File: src/rtl/ps2_pkg.sv
// +----------------------------------------------------------------------+
// | ps2_pkg : shared PS/2 frame and mouse packet definitions             |
// | Revision : 1.0                                                       |
// +----------------------------------------------------------------------+
`timescale 1ns/1ps
`default_nettype none

package ps2_pkg;

  typedef enum logic [1:0] {
    IDLE   = 2'd0,
    DATA   = 2'd1,
    PARITY = 2'd2,
    STOP   = 2'd3
  } ps2_state_e;

  localparam int   DATA_BITS = 8;
  localparam logic START_BIT = 1'b0;
  localparam logic STOP_BIT  = 1'b1;

  localparam int SYNC_BIT = 3;
  localparam int XSIGN    = 4;
  localparam int YSIGN    = 5;
  localparam int XOVF     = 6;
  localparam int YOVF     = 7;

  // Odd parity: data bits plus parity bit must hold an odd number of ones.
  function automatic logic frame_ok(input logic [7:0] data, input logic parity,
                                    input logic stop);
    return (stop == STOP_BIT) && (^{data, parity});
  endfunction

endpackage

`default_nettype wire

File: src/rtl/ps2_mouse_to_host_if.sv
// +----------------------------------------------------------------------+
// | ps2_mouse_to_host_if : PS/2 receive-side lines and decoded outputs   |
// | Revision : 1.0                                                       |
// +----------------------------------------------------------------------+
`timescale 1ns/1ps
`default_nettype none

interface ps2_mouse_to_host_if;
  logic       rx_en;
  logic       ps2_clk;
  logic       ps2_data;
  logic [7:0] rx_byte;
  logic       rx_byte_valid;
  logic       frame_err;
  logic       pkt_valid;
  logic [2:0] pkt_buttons;
  logic [8:0] pkt_dx;
  logic [8:0] pkt_dy;
  logic [1:0] pkt_ovf;

  modport master (
    output rx_en, ps2_clk, ps2_data,
    input  rx_byte, rx_byte_valid, frame_err,
    input  pkt_valid, pkt_buttons, pkt_dx, pkt_dy, pkt_ovf
  );

  modport slave (
    input  rx_en, ps2_clk, ps2_data,
    output rx_byte, rx_byte_valid, frame_err,
    output pkt_valid, pkt_buttons, pkt_dx, pkt_dy, pkt_ovf
  );
endinterface

`default_nettype wire

File: src/rtl/ps2_line_filter.sv
// +----------------------------------------------------------------------+
// | ps2_line_filter : synchronise PS/2 lines, debounce clock, fall strobe|
// | Revision : 1.0                                                       |
// +----------------------------------------------------------------------+
`timescale 1ns/1ps
`default_nettype none

module ps2_line_filter #(
  parameter int FILTER_LEN = 8
) (
  input  logic clk,
  input  logic rst,
  input  logic ps2_clk_i,
  input  logic ps2_data_i,
  output logic clk_fall_o,
  output logic data_sync_o
);

  localparam int CNT_W = $clog2(FILTER_LEN + 1);

  logic [1:0]       clk_sync_q;
  logic [1:0]       data_sync_q;
  logic             level_q, level_d;
  logic [CNT_W-1:0] cnt_q, cnt_d;
  logic             fall_q, fall_d;

  // Count consecutive samples disagreeing with the filtered level.
  always_comb begin
    level_d = level_q;
    cnt_d   = cnt_q;
    fall_d  = 1'b0;
    if (clk_sync_q[1] == level_q) begin
      cnt_d = '0;
    end else if (cnt_q == CNT_W'(FILTER_LEN - 1)) begin
      level_d = clk_sync_q[1];
      cnt_d   = '0;
      fall_d  = level_q;
    end else begin
      cnt_d = cnt_q + 1'b1;
    end
  end

  // Idle-high reset values keep the first real edge from looking like a glitch.
  always_ff @(posedge clk) begin
    if (rst) begin
      clk_sync_q  <= 2'b11;
      data_sync_q <= 2'b11;
      level_q     <= 1'b1;
      cnt_q       <= '0;
      fall_q      <= 1'b0;
    end else begin
      clk_sync_q  <= {clk_sync_q[0], ps2_clk_i};
      data_sync_q <= {data_sync_q[0], ps2_data_i};
      level_q     <= level_d;
      cnt_q       <= cnt_d;
      fall_q      <= fall_d;
    end
  end

  assign clk_fall_o  = fall_q;
  assign data_sync_o = data_sync_q[1];

endmodule

`default_nettype wire

File: src/rtl/ps2_mouse_to_host.sv
// +----------------------------------------------------------------------+
// | ps2_mouse_to_host : PS/2 device-to-host deframer and packet builder  |
// | Revision : 1.0                                                       |
// +----------------------------------------------------------------------+
`timescale 1ns/1ps
`default_nettype none

module ps2_mouse_to_host
  import ps2_pkg::*;
#(
  parameter int FILTER_LEN  = 8,
  parameter int TIMEOUT_CYC = 200000
) (
  input  logic                clk,
  input  logic                rst,
  ps2_mouse_to_host_if.slave  bus
);

  localparam int TMO_W = $clog2(TIMEOUT_CYC + 1);

  logic w_fall;
  logic w_data;
  logic w_timeout;

  ps2_state_e       state_q, state_d;
  logic [2:0]       bit_cnt_q, bit_cnt_d;
  logic [7:0]       shift_q, shift_d;
  logic             parity_q, parity_d;
  logic [TMO_W-1:0] tmo_q, tmo_d;
  logic [7:0]       rx_byte_q, rx_byte_d;
  logic             rx_valid_q, rx_valid_d;
  logic             frame_err_q, frame_err_d;
  logic [1:0]       pkt_idx_q, pkt_idx_d;
  logic [7:0]       byte0_q, byte0_d;
  logic [7:0]       byte1_q, byte1_d;
  logic             pkt_valid_q, pkt_valid_d;
  logic [2:0]       buttons_q, buttons_d;
  logic [8:0]       dx_q, dx_d;
  logic [8:0]       dy_q, dy_d;
  logic [1:0]       ovf_q, ovf_d;

  ps2_line_filter #(
    .FILTER_LEN (FILTER_LEN)
  ) u_filter (
    .clk         (clk),
    .rst         (rst),
    .ps2_clk_i   (bus.ps2_clk),
    .ps2_data_i  (bus.ps2_data),
    .clk_fall_o  (w_fall),
    .data_sync_o (w_data)
  );

  assign w_timeout = (state_q != IDLE) && (tmo_q == TMO_W'(TIMEOUT_CYC));

  always_comb begin
    state_d     = state_q;
    bit_cnt_d   = bit_cnt_q;
    shift_d     = shift_q;
    parity_d    = parity_q;
    tmo_d       = tmo_q;
    rx_byte_d   = rx_byte_q;
    rx_valid_d  = 1'b0;
    frame_err_d = 1'b0;
    pkt_idx_d   = pkt_idx_q;
    byte0_d     = byte0_q;
    byte1_d     = byte1_q;
    pkt_valid_d = 1'b0;
    buttons_d   = buttons_q;
    dx_d        = dx_q;
    dy_d        = dy_q;
    ovf_d       = ovf_q;

    if (!bus.rx_en) begin
      state_d   = IDLE;
      bit_cnt_d = '0;
      pkt_idx_d = '0;
      tmo_d     = '0;
    end else begin
      tmo_d = (state_q == IDLE || w_fall) ? '0 : tmo_q + 1'b1;

      // A timeout takes priority over a fall landing in the same cycle.
      if (w_timeout) begin
        frame_err_d = 1'b1;
        state_d     = IDLE;
        bit_cnt_d   = '0;
        tmo_d       = '0;
      end else if (w_fall) begin
        unique case (state_q)
          IDLE: begin
            if (w_data == START_BIT) begin
              state_d   = DATA;
              bit_cnt_d = '0;
            end else begin
              frame_err_d = 1'b1;
            end
          end
          DATA: begin
            shift_d[bit_cnt_q] = w_data;
            bit_cnt_d          = bit_cnt_q + 1'b1;
            if (bit_cnt_q == 3'(DATA_BITS - 1)) state_d = PARITY;
          end
          PARITY: begin
            parity_d = w_data;
            state_d  = STOP;
          end
          STOP: begin
            state_d = IDLE;
            if (frame_ok(shift_q, parity_q, w_data)) begin
              rx_byte_d  = shift_q;
              rx_valid_d = 1'b1;
            end else begin
              frame_err_d = 1'b1;
            end
          end
          default: state_d = IDLE;
        endcase
      end

      if (frame_err_d) begin
        pkt_idx_d = '0;
      end else if (rx_valid_q) begin
        unique case (pkt_idx_q)
          2'd0: begin
            if (rx_byte_q[SYNC_BIT]) begin
              byte0_d   = rx_byte_q;
              pkt_idx_d = 2'd1;
            end
          end
          2'd1: begin
            byte1_d   = rx_byte_q;
            pkt_idx_d = 2'd2;
          end
          default: begin
            buttons_d   = byte0_q[2:0];
            dx_d        = {byte0_q[XSIGN], byte1_q};
            dy_d        = {byte0_q[YSIGN], rx_byte_q};
            ovf_d       = {byte0_q[YOVF], byte0_q[XOVF]};
            pkt_valid_d = 1'b1;
            pkt_idx_d   = '0;
          end
        endcase
      end
    end
  end

  always_ff @(posedge clk) begin
    if (rst) begin
      state_q     <= IDLE;
      bit_cnt_q   <= '0;
      shift_q     <= '0;
      parity_q    <= 1'b0;
      tmo_q       <= '0;
      rx_byte_q   <= '0;
      rx_valid_q  <= 1'b0;
      frame_err_q <= 1'b0;
      pkt_idx_q   <= '0;
      byte0_q     <= '0;
      byte1_q     <= '0;
      pkt_valid_q <= 1'b0;
      buttons_q   <= '0;
      dx_q        <= '0;
      dy_q        <= '0;
      ovf_q       <= '0;
    end else begin
      state_q     <= state_d;
      bit_cnt_q   <= bit_cnt_d;
      shift_q     <= shift_d;
      parity_q    <= parity_d;
      tmo_q       <= tmo_d;
      rx_byte_q   <= rx_byte_d;
      rx_valid_q  <= rx_valid_d;
      frame_err_q <= frame_err_d;
      pkt_idx_q   <= pkt_idx_d;
      byte0_q     <= byte0_d;
      byte1_q     <= byte1_d;
      pkt_valid_q <= pkt_valid_d;
      buttons_q   <= buttons_d;
      dx_q        <= dx_d;
      dy_q        <= dy_d;
      ovf_q       <= ovf_d;
    end
  end

  assign bus.rx_byte       = rx_byte_q;
  assign bus.rx_byte_valid = rx_valid_q;
  assign bus.frame_err     = frame_err_q;
  assign bus.pkt_valid     = pkt_valid_q;
  assign bus.pkt_buttons   = buttons_q;
  assign bus.pkt_dx        = dx_q;
  assign bus.pkt_dy        = dy_q;
  assign bus.pkt_ovf       = ovf_q;

endmodule

`default_nettype wire
File: src/flat_wrapper.sv
// flat-port wrapper written by rule: the top's interface ports become plain ports
module ps2_mouse_to_host_flat import ps2_pkg::*;
#(
  parameter int FILTER_LEN  = 8,
  parameter int TIMEOUT_CYC = 200000
)
  (clk, rst, bus_rx_en, bus_ps2_clk, bus_ps2_data, bus_rx_byte, bus_rx_byte_valid, bus_frame_err, bus_pkt_valid, bus_pkt_buttons, bus_pkt_dx, bus_pkt_dy, bus_pkt_ovf);
  ps2_mouse_to_host_if bus_i ();
  input  logic clk;
  input  logic rst;
  input wire logic [$bits(bus_i.rx_en)-1:0] bus_rx_en;
  input wire logic [$bits(bus_i.ps2_clk)-1:0] bus_ps2_clk;
  input wire logic [$bits(bus_i.ps2_data)-1:0] bus_ps2_data;
  output wire logic [$bits(bus_i.rx_byte)-1:0] bus_rx_byte;
  output wire logic [$bits(bus_i.rx_byte_valid)-1:0] bus_rx_byte_valid;
  output wire logic [$bits(bus_i.frame_err)-1:0] bus_frame_err;
  output wire logic [$bits(bus_i.pkt_valid)-1:0] bus_pkt_valid;
  output wire logic [$bits(bus_i.pkt_buttons)-1:0] bus_pkt_buttons;
  output wire logic [$bits(bus_i.pkt_dx)-1:0] bus_pkt_dx;
  output wire logic [$bits(bus_i.pkt_dy)-1:0] bus_pkt_dy;
  output wire logic [$bits(bus_i.pkt_ovf)-1:0] bus_pkt_ovf;
  assign bus_i.rx_en = bus_rx_en;
  assign bus_i.ps2_clk = bus_ps2_clk;
  assign bus_i.ps2_data = bus_ps2_data;
  assign bus_rx_byte = bus_i.rx_byte;
  assign bus_rx_byte_valid = bus_i.rx_byte_valid;
  assign bus_frame_err = bus_i.frame_err;
  assign bus_pkt_valid = bus_i.pkt_valid;
  assign bus_pkt_buttons = bus_i.pkt_buttons;
  assign bus_pkt_dx = bus_i.pkt_dx;
  assign bus_pkt_dy = bus_i.pkt_dy;
  assign bus_pkt_ovf = bus_i.pkt_ovf;
  ps2_mouse_to_host #(.FILTER_LEN(FILTER_LEN), .TIMEOUT_CYC(TIMEOUT_CYC)) u_core (.clk(clk), .rst(rst), .bus(bus_i));
endmodule
File: config.mk
export PLATFORM = ihp-sg13g2
export DESIGN_NAME = ps2_mouse_to_host_flat
export DESIGN_NICKNAME = d
export VERILOG_FILES = /design/src/rtl/ps2_pkg.sv /design/src/rtl/ps2_mouse_to_host_if.sv /design/src/rtl/ps2_line_filter.sv /design/src/rtl/ps2_mouse_to_host.sv /design/src/flat_wrapper.sv
export SDC_FILE = /design/constraint.sdc
export NUM_CORES = 1
export LEC_CHECK = 0
export ABC_CLOCK_PERIOD_IN_PS = 3500
export BUFFER_PORTS_ARGS = -buffer_cell sg13g2_buf_2
export CAP_MARGIN = 0
export CORE_ASPECT_RATIO = 2
export CORE_MARGIN = 20
export CORE_UTILIZATION = 60
export DETAILED_ROUTE_END_ITERATION = 8
export HOLD_SLACK_MARGIN = 0.12
export PLACE_DENSITY = 0.83
export SETUP_SLACK_MARGIN = 0.05
export SYNTH_ARGS = -nofsm -noshare
export SYNTH_HDL_FRONTEND = slang
export SYNTH_HIERARCHICAL = 1
export SYNTH_SLANG_ARGS = --single-unit
File: constraint.sdc
create_clock -name clk -period 3.5 [get_ports clk]
set_input_delay 0.7 -clock clk [delete_from_list [all_inputs] [get_ports clk]]
set_output_delay 0.7 -clock clk [all_outputs]
set_load 0.01 [all_outputs]
==> results of run 1 <==
power by group through the flow:
stage	Combinational, mW	Clock (mW)	Sequential (mW)
finish	0.0290	0.989	1.44
floorplan	0.0199	0	1.45
CTS	0.0268	1.01	1.44
global route	0.0334	1.04	1.44
detailed placement	0.0265	0	1.45
global placement	0.0261	0	1.45
per-layer routing:
| layer | routed length (µm) | vias up |
|---|---|---|
| Metal3 | 4276 | 114 |
| Metal5 | 4 | - |
| Metal1 | - | 1726 |
| Metal2 | 8339 | 1406 |
| Metal4 | 767 | 2 |
cell usage in the layout (no fill, tap or decap), types with 17 or more instances in the layout:
| cell type | count |
|---|---|
| sg13g2_nor2_1 | 32 |
| sg13g2_xnor2_1 | 17 |
| sg13g2_buf_1 | 24 |
| sg13g2_mux2_1 | 46 |
| sg13g2_nor2b_1 | 58 |
| sg13g2_nand3_1 | 19 |
| sg13g2_tiehi | 93 |
| sg13g2_buf_2 | 38 |
| sg13g2_o21ai_1 | 17 |
| sg13g2_dfrbpq_1 | 93 |
layout make-up:
type / count / area (µm²)
multi-input cells: 296 / 3322
flip-flops and latches: 93 / 4556
fillers: 520 / 3150
repair buffers: 62 / 518.9
clock inverters: 3 / 16.33
inverters: 8 / 43.55
clock buffers: 17 / 749.3
tie cells: 93 / 675.0
critical path: cells and delay by family, from the launching register on:
kind                   cells  cell delay (ns)
and+or+nand+nor            4             0.90
muxes                      1             0.21
buffers and inverters      2             0.49
AOI/OAI and AO/OA          1             0.13
DFF                        1             0.20
cells by family after synthesis:
| group | count (synthesis) |
|---|---|
| mux | 47 |
| other cells | 2 |
| buf+inv | 31 |
| xor+xnor | 29 |
| simple gates | 185 |
| flops | 93 |
| compound gates | 35 |
per-stage QoR:
step	worst slack, ns	hold WS, ns	cells	area [µm²]	util, %
5_1_grt	1.357	0.3018	572	9881	75.83
3_5_place_dp	1.529	0.2816	552	9116	69.95
6_report	1.469	0.2877	572	9881	75.83
3_3_place_gp	1.604	0.2679	552	9116	69.95
4_1_cts	1.521	0.2843	572	9881	75.83
2_1_floorplan	2.023	0.2583	513	8833	-
state kept, by name (all words and copies together) (netlist names), 3 cells and up:
| name | cells |
|---|---|
| u_core/bit_cnt_q | 3 |
| u_core/byte0_q | 7 |
| u_core/tmo_q | 18 |
| u_core/byte1_q | 8 |
| u_core/bus.rx_byte | 8 |
| u_core/u_filter/cnt_q | 4 |
| u_core/bus.pkt_dy | 9 |
| u_core/shift_q | 8 |
| u_core/bus.pkt_dx | 9 |
| u_core/bus.pkt_buttons | 3 |
worst paths after layout:
check,end,startpoint,cells after the start,slack (ns)
worst max register to register,u_core/bus.pkt_dx[0]$_SDFFE_PP0P_,u_core/tmo_q[5]$_SDFF_PP0_,8,1.47
worst min-delay path,u_core/u_filter/cnt_q[3]$_SDFF_PP0_,u_core/u_filter/cnt_q[3]$_SDFF_PP0_,2,0.29
worst min register to register,u_core/u_filter/cnt_q[3]$_SDFF_PP0_,u_core/u_filter/cnt_q[3]$_SDFF_PP0_,2,0.29
worst max-delay path,u_core/bus.pkt_dx[0]$_SDFFE_PP0P_,u_core/tmo_q[5]$_SDFF_PP0_,8,1.47
==> insert_results.sql, run 1 <==
INSERT INTO impl_metrics (metric_group, metric, value, unit) VALUES
('floorplanning', 'io_pins', '39', ''),
('floorplanning', 'well_tap_count', '0', ''),
('critical_path', 'critPathLaunchType', 'register', ''),
('logic_synthesis', 'synth.mux.area_fraction', '10.46', '%'),
('placed_design', 'place.gp.congestion', '0.5230', ''),
('critical_path', 'arrival', '2.21', 'ns'),
('sta', 'setup_total_negative_slack', '0', 'ns'),
('placed_design', 'hpwl', '10.49', 'mm'),
('logic_synthesis', 'yosysWarnings', '5', ''),
('final_layout', 'layout-drive-gt1-share', '11.19', '%'),
('logic_synthesis', 'synth_sequential_area_ratio', '55.75', '%'),
('global_routing', 'grt_start_max_net_pins', '17', ''),
('logic_synthesis', 'synthesis.area', '8172', 'µm²'),
('power_and_ir_drop', 'share_comb_of_total_power', '1.2', '%'),
('cts', 'htreeDepth', '4', ''),
('logic_synthesis', 'synth-main-ff-cell', 'sg13g2_dfrbpq_1', ''),
('cts', 'tritoncts', 'built', ''),
('sta', 'finalSetupViolations', '0', ''),
('power_and_ir_drop', 'p_leak', '264.3', 'nW'),
('logic_synthesis', 'post-synth-top-area-fraction', '55.75', '%'),
('logic_synthesis', 'number_of_instances_in_the_synthesized_netlist', '422', ''),
('global_routing', 'grt_util_all_layers', '7.886', '%'),
('status', 'violations', 'fanout limit', ''),
('global_routing', 'antenna_violations_before_repair', '0', ''),
('sta', 'drv_slew', '0', ''),
('floorplanning', 'die-height', '205.0', 'µm'),
('sta', 'worst_slew_margin_rel', '73.55', '%'),
('detailed_routing', 'drc', '0', ''),
('final_layout', 'layout_overhead_on_the_synthesized_area', '20.91', '%'),
('power_and_ir_drop', 'post-layout-total-power', '2.455', 'mW'),
('floorplanning', 'die_area', '25120', 'µm²'),
('critical_path', 'cp_slowest_stage_delay', '0.38', 'ns'),
('global_routing', 'grt_first_pass_wirelength', '21.61', 'mm'),
('sta', 'skew', '0.005870', 'ns'),
('placed_design', 'place.port_buffers', '38', ''),
('power_and_ir_drop', 'power.switching', '328.0', 'µW'),
('logic_synthesis', 'post_synth_xor_area_fraction', '5.151', '%'),
('floorplanning', 'initial_core_util', '62.71', '%'),
('logic_synthesis', 'dominant_cell_by_count_in_the_synthesized_netlist', 'sg13g2_dfrbpq_1', ''),
('cts', 'clk_sinks', '93', ''),
('power_and_ir_drop', 'internal_power', '2.126', 'mW'),
('detailed_routing', 'vias_per_cell', '5.678', ''),
('critical_path', 'most_numerous_cell_on_the_critical_path', 'sg13g2_buf_1', ''),
('global_routing', 'grt_pass1_vias', '3201', ''),
('sta', 'fanout_violations', '1', ''),
('global_routing', 'grt-ovfl-total', '0', ''),
('cts', 'cts_hold_repair.buffers', '0', ''),
('critical_path', 'critical_path.cell_chain', 'nand2b_1, nor4_2, nand4_1, and4_1, o21ai_1, buf_1, buf_1, mux2_1', ''),
('sta', 'timing.fmax', '492.4', 'MHz'),
('global_routing', 'global_route.usage.metal4', '0.4333', '%'),
('logic_synthesis', 'fraction_of_the_mapped_netlist_area_in_compound_gates', '3.952', '%'),
('status', 'result_of_the_run', 'finished, violations left', ''),
('logic_synthesis', 'yosys.area.top_type', 'sg13g2_dfrbpq_1', ''),
('critical_path', 'worst-path-max-fanout', '8', ''),
('logic_synthesis', 'synth_top_cells_by_count', 'sg13g2_dfrbpq_1 (93), sg13g2_nor2b_1 (58), sg13g2_mux2_1 (46), sg13g2_nor2_1 (32), sg13g2_nand3_1 (19)', ''),
('critical_path', 'timing.critical_path.slowest_stage_cell', 'sg13g2_nand4_1', ''),
('sta', 'worst-slew-pin-transition', '0.6632', 'ns'),
('cts', 'insertion_delay', '0.30', 'ns'),
('sta', 'rsz0062_at_grt', 'no', ''),
('logic_synthesis', 'synth_comb_area_leader', 'simple AND/OR/NAND/NOR gates', ''),
('global_routing', 'groute.layer.metal2.usage', '24.42', '%'),
('detailed_routing', 'totalWireLength', '13.39', 'mm'),
('cts', 'ctsRootBufferMaster', 'sg13g2_buf_8', ''),
('cts', 'cts.clk_slew.worst_paths', '0.03', 'ns'),
('sta', 'finalHoldViolCount', '0', ''),
('detailed_routing', 'drt_pre_antenna_iters', '4', ''),
('power_and_ir_drop', 'p_per_area', '248.4', 'nW/µm²'),
('floorplanning', 'placeableCoreArea', '13030', 'µm²'),
('power_and_ir_drop', 'power.share.switching', '13.36', '%'),
('floorplanning', 'core.rowCount', '42', ''),
('critical_path', 'required', '3.68', 'ns');
Note: power is estimated with default switching activity, not from simulation.
==> run 2: changes to the inputs <==
ABC_CLOCK_PERIOD_IN_PS = 1970   (was 3500)
CORE_UTILIZATION = 59   (was 60)
PLACE_DENSITY = 0.82   (was 0.83)
clock period = 1.97 ns   (was 3.5 ns; I/O delays follow)
==> run 2 against run 1 <==
Register-to-register slack got worse by 1.3 ns. The flow still finishes with violations (fanout limit). Sequential share of layout area fell by 0.24 points. First-iteration DRC count is 28% lower.
==> insert_results.sql, run 2 (same netlist as run 1, synthesis figures left out) <==
INSERT INTO impl_metrics (metric_group, metric, value, unit) VALUES
('global_routing', 'grt_first_pass_wirelength', '21.10', 'mm'),
('sta', 'finalHoldViolCount', '0', ''),
('detailed_routing', 'metal3WireLength', '4.360', 'mm'),
('power_and_ir_drop', 'post-layout-total-power', '4.358', 'mW'),
('floorplanning', 'die-height', '206.4', 'µm'),
('final_layout', 'final_nets', '583', ''),
('power_and_ir_drop', 'p_leak', '284.9', 'nW'),
('detailed_routing', 'wirelength_metal2', '8.417', 'mm'),
('detailed_routing', 'ant_nets', '0', ''),
('critical_path', 'critPathTopFamily', 'multiplexers', ''),
('sta', 'worst-slew-pin-transition', '0.3700', 'ns'),
('detailed_routing', 'drc', '0', ''),
('status', 'violations', 'fanout limit', ''),
('critical_path', 'timing.critical_path.slowest_stage_cell', 'sg13g2_mux2_2', ''),
('status', 'result_of_the_run', 'finished, violations left', ''),
('floorplanning', 'io_pins', '39', ''),
('sta', 'worst_slew_margin_rel', '85.24', '%'),
('placed_design', 'place.gp.congestion', '0.5267', ''),
('power_and_ir_drop', 'p_per_area', '438.7', 'nW/µm²'),
('cts', 'tritoncts_buffers', '17', ''),
('final_layout', 'post-route-cell-area', '9934', 'µm²'),
('sta', 'min_period', '1.761', 'ns'),
('placed_design', 'dpl_cell_area', '9168', 'µm²'),
('floorplanning', 'well_tap_count', '0', ''),
('critical_path', 'required', '2.15', 'ns'),
('cts', 'clock_tree.buffer_depth', '2', ''),
('power_and_ir_drop', 'vdd.ir_drop.worst', '3835', 'µV'),
('sta', 'fanout_violations', '1', ''),
('floorplanning', 'placeableCoreArea', '13500', 'µm²'),
('global_routing', 'grt_start_max_net_pins', '17', ''),
('floorplanning', 'die_area', '25440', 'µm²'),
('cts', 'tritoncts', 'built', ''),
('cts', 'insertion_delay', '0.29', 'ns'),
('cts', 'htreeDepth', '4', ''),
('final_layout', 'number_of_antenna_cells_inserted', '0', ''),
('detailed_routing', 'drt_pre_antenna_iters', '4', ''),
('critical_path', 'worst-path-max-fanout', '8', ''),
('final_layout', 'layout-drive-gt1-share', '11.23', '%'),
('detailed_routing', 'vias_per_cell', '5.603', ''),
('detailed_routing', 'metal4RoutedLength', '623', 'µm'),
('min_path', 'hold_path_class', 'in -> reg', ''),
('placed_design', 'place.port_buffers', '38', ''),
('critical_path', 'cp_slowest_stage_delay', '0.26', 'ns'),
('final_layout', 'final_cell_mix', 'sg13g2_dfrbpq_1 (93), sg13g2_tiehi (93), sg13g2_nor2b_1 (58)', ''),
('final_layout', 'largest_register_ffs', '18', ''),
('sta', 'drv_slew', '0', ''),
('global_routing', 'antenna_violations_before_repair', '0', ''),
('floorplanning', 'core.rowCount', '43', ''),
('global_routing', 'grt_util_all_layers', '7.643', '%'),
('cts', 'cts_hold_repair.buffers', '0', ''),
('placed_design', 'hpwl', '10.69', 'mm'),
('final_layout', 'regMostFlops', 'u_core/tmo_q', ''),
('final_layout', 'layout_overhead_on_the_synthesized_area', '21.56', '%'),
('critical_path', 'critPathLaunchType', 'register', ''),
('global_routing', 'grt_pass1_vias', '3162', ''),
('detailed_routing', 'totalWireLength', '13.40', 'mm'),
('critical_path', 'critical_path.cell_chain', 'xnor2_1, xnor2_1, xnor2_1, mux2_2, o21ai_1, buf_1, buf_1, mux2_1', ''),
('sta', 'timing.fmax', '568.0', 'MHz'),
('floorplanning', 'initial_core_util', '60.55', '%'),
('critical_path', 'worstSetupEndpointType', 'register', ''),
('sta', 'finalSetupViolations', '0', ''),
('detailed_routing', 'detail_route.wl_per_cell', '23.15', 'µm'),
('sta', 'setup_total_negative_slack', '0', 'ns'),
('cts', 'clk_sinks', '93', ''),
('sta', 'fin_hold_ws', '0.2644', 'ns'),
('cts', 'ctsRootBufferMaster', 'sg13g2_buf_8', ''),
('critical_path', 'arrival', '1.94', 'ns'),
('cts', 'ctsResizeCount', '0', ''),
('cts', 'post-cts-setup-buffers', '0', ''),
('critical_path', 'worstPathBufferInverterCount', '2', ''),
('sta', 'rsz0062_at_grt', 'no', ''),
('sta', 'skew', '0.004427', 'ns'),
('sta', 'layout_worst_path_cycle_share', '89.37', '%'),
('global_routing', 'grt-ovfl-total', '0', ''),
('floorplanning', 'die_w', '123.2', 'µm'),
('detailed_routing', 'detail_route.iter0.violations', '179', ''),
('critical_path', 'worst_setup_path_type', 'reg -> reg', ''),
('critical_path', 'most_numerous_cell_on_the_critical_path', 'sg13g2_xnor2_1', ''),
('flow_run', 'maxCapViolations', '0', ''),
('detailed_routing', 'detailroute.via_count', '3244', ''),
('cts', 'cts.clk_slew.worst_paths', '0.03', 'ns');
## run 2: cell types whose count changed in the layout (fill, tap and decap cells not counted), sizes merged
| cell | change |
|---|---|
| buf | +7 |
## run 2: path summary, 6_finish.rpt
kind	end	depth (start not counted)	slack (ns)	start
max	u_core/bus.pkt_buttons[2]$_SDFFE_PP0P_	8	0.21	u_core/shift_q[2]$_SDFFE_PP0P_
min	u_core/u_filter/clk_sync_q[0]$_SDFF_PP1_	2	0.26	bus_ps2_clk
max reg2reg	u_core/bus.pkt_buttons[2]$_SDFFE_PP0P_	8	0.21	u_core/shift_q[2]$_SDFFE_PP0P_
min reg2reg	u_core/u_filter/data_sync_q[1]$_SDFF_PP1_	1	0.29	u_core/u_filter/data_sync_q[0]$_SDFF_PP1_
## run 2: cell type report
cell class                 instances  area [µm²]
sequential                        93        4556
fill                             587        3563
multi-input combinational        296        3322
clock buffer                      17       749.3
tie                               93       675.0
timing repair buffer              69       571.5
inverter                           8       43.55
clock inverter                     3       16.33
## run 2: stage by stage
step | utilization, % | std cells | worst slack, ns
3_3_place_gp | 67.93 | 559 | 0.3299
2_1_floorplan | - | 513 | 0.5811
4_1_cts | 73.60 | 579 | 0.2164
5_1_grt | 73.60 | 579 | 0.1350
3_5_place_dp | 67.93 | 559 | 0.2558
6_report | 73.60 | 579 | 0.2094
## run 2: routing by layer
layer | track usage [%] | share of wire, % | up-vias
Metal1 | - | - | 1744
Metal2 | 23.49 | 63 | 1402
Metal3 | 8.847 | 33 | 98
Metal4 | 0.3767 | 4.6 | 0
Metal5 | 0 | 0 | -
## run 2: where the power goes
group | internal, mW | switching (mW)
Combinational | 0.00961 | 0.0425
Clock | 1.22 | 0.535
Sequential | 2.55 | 0.00189
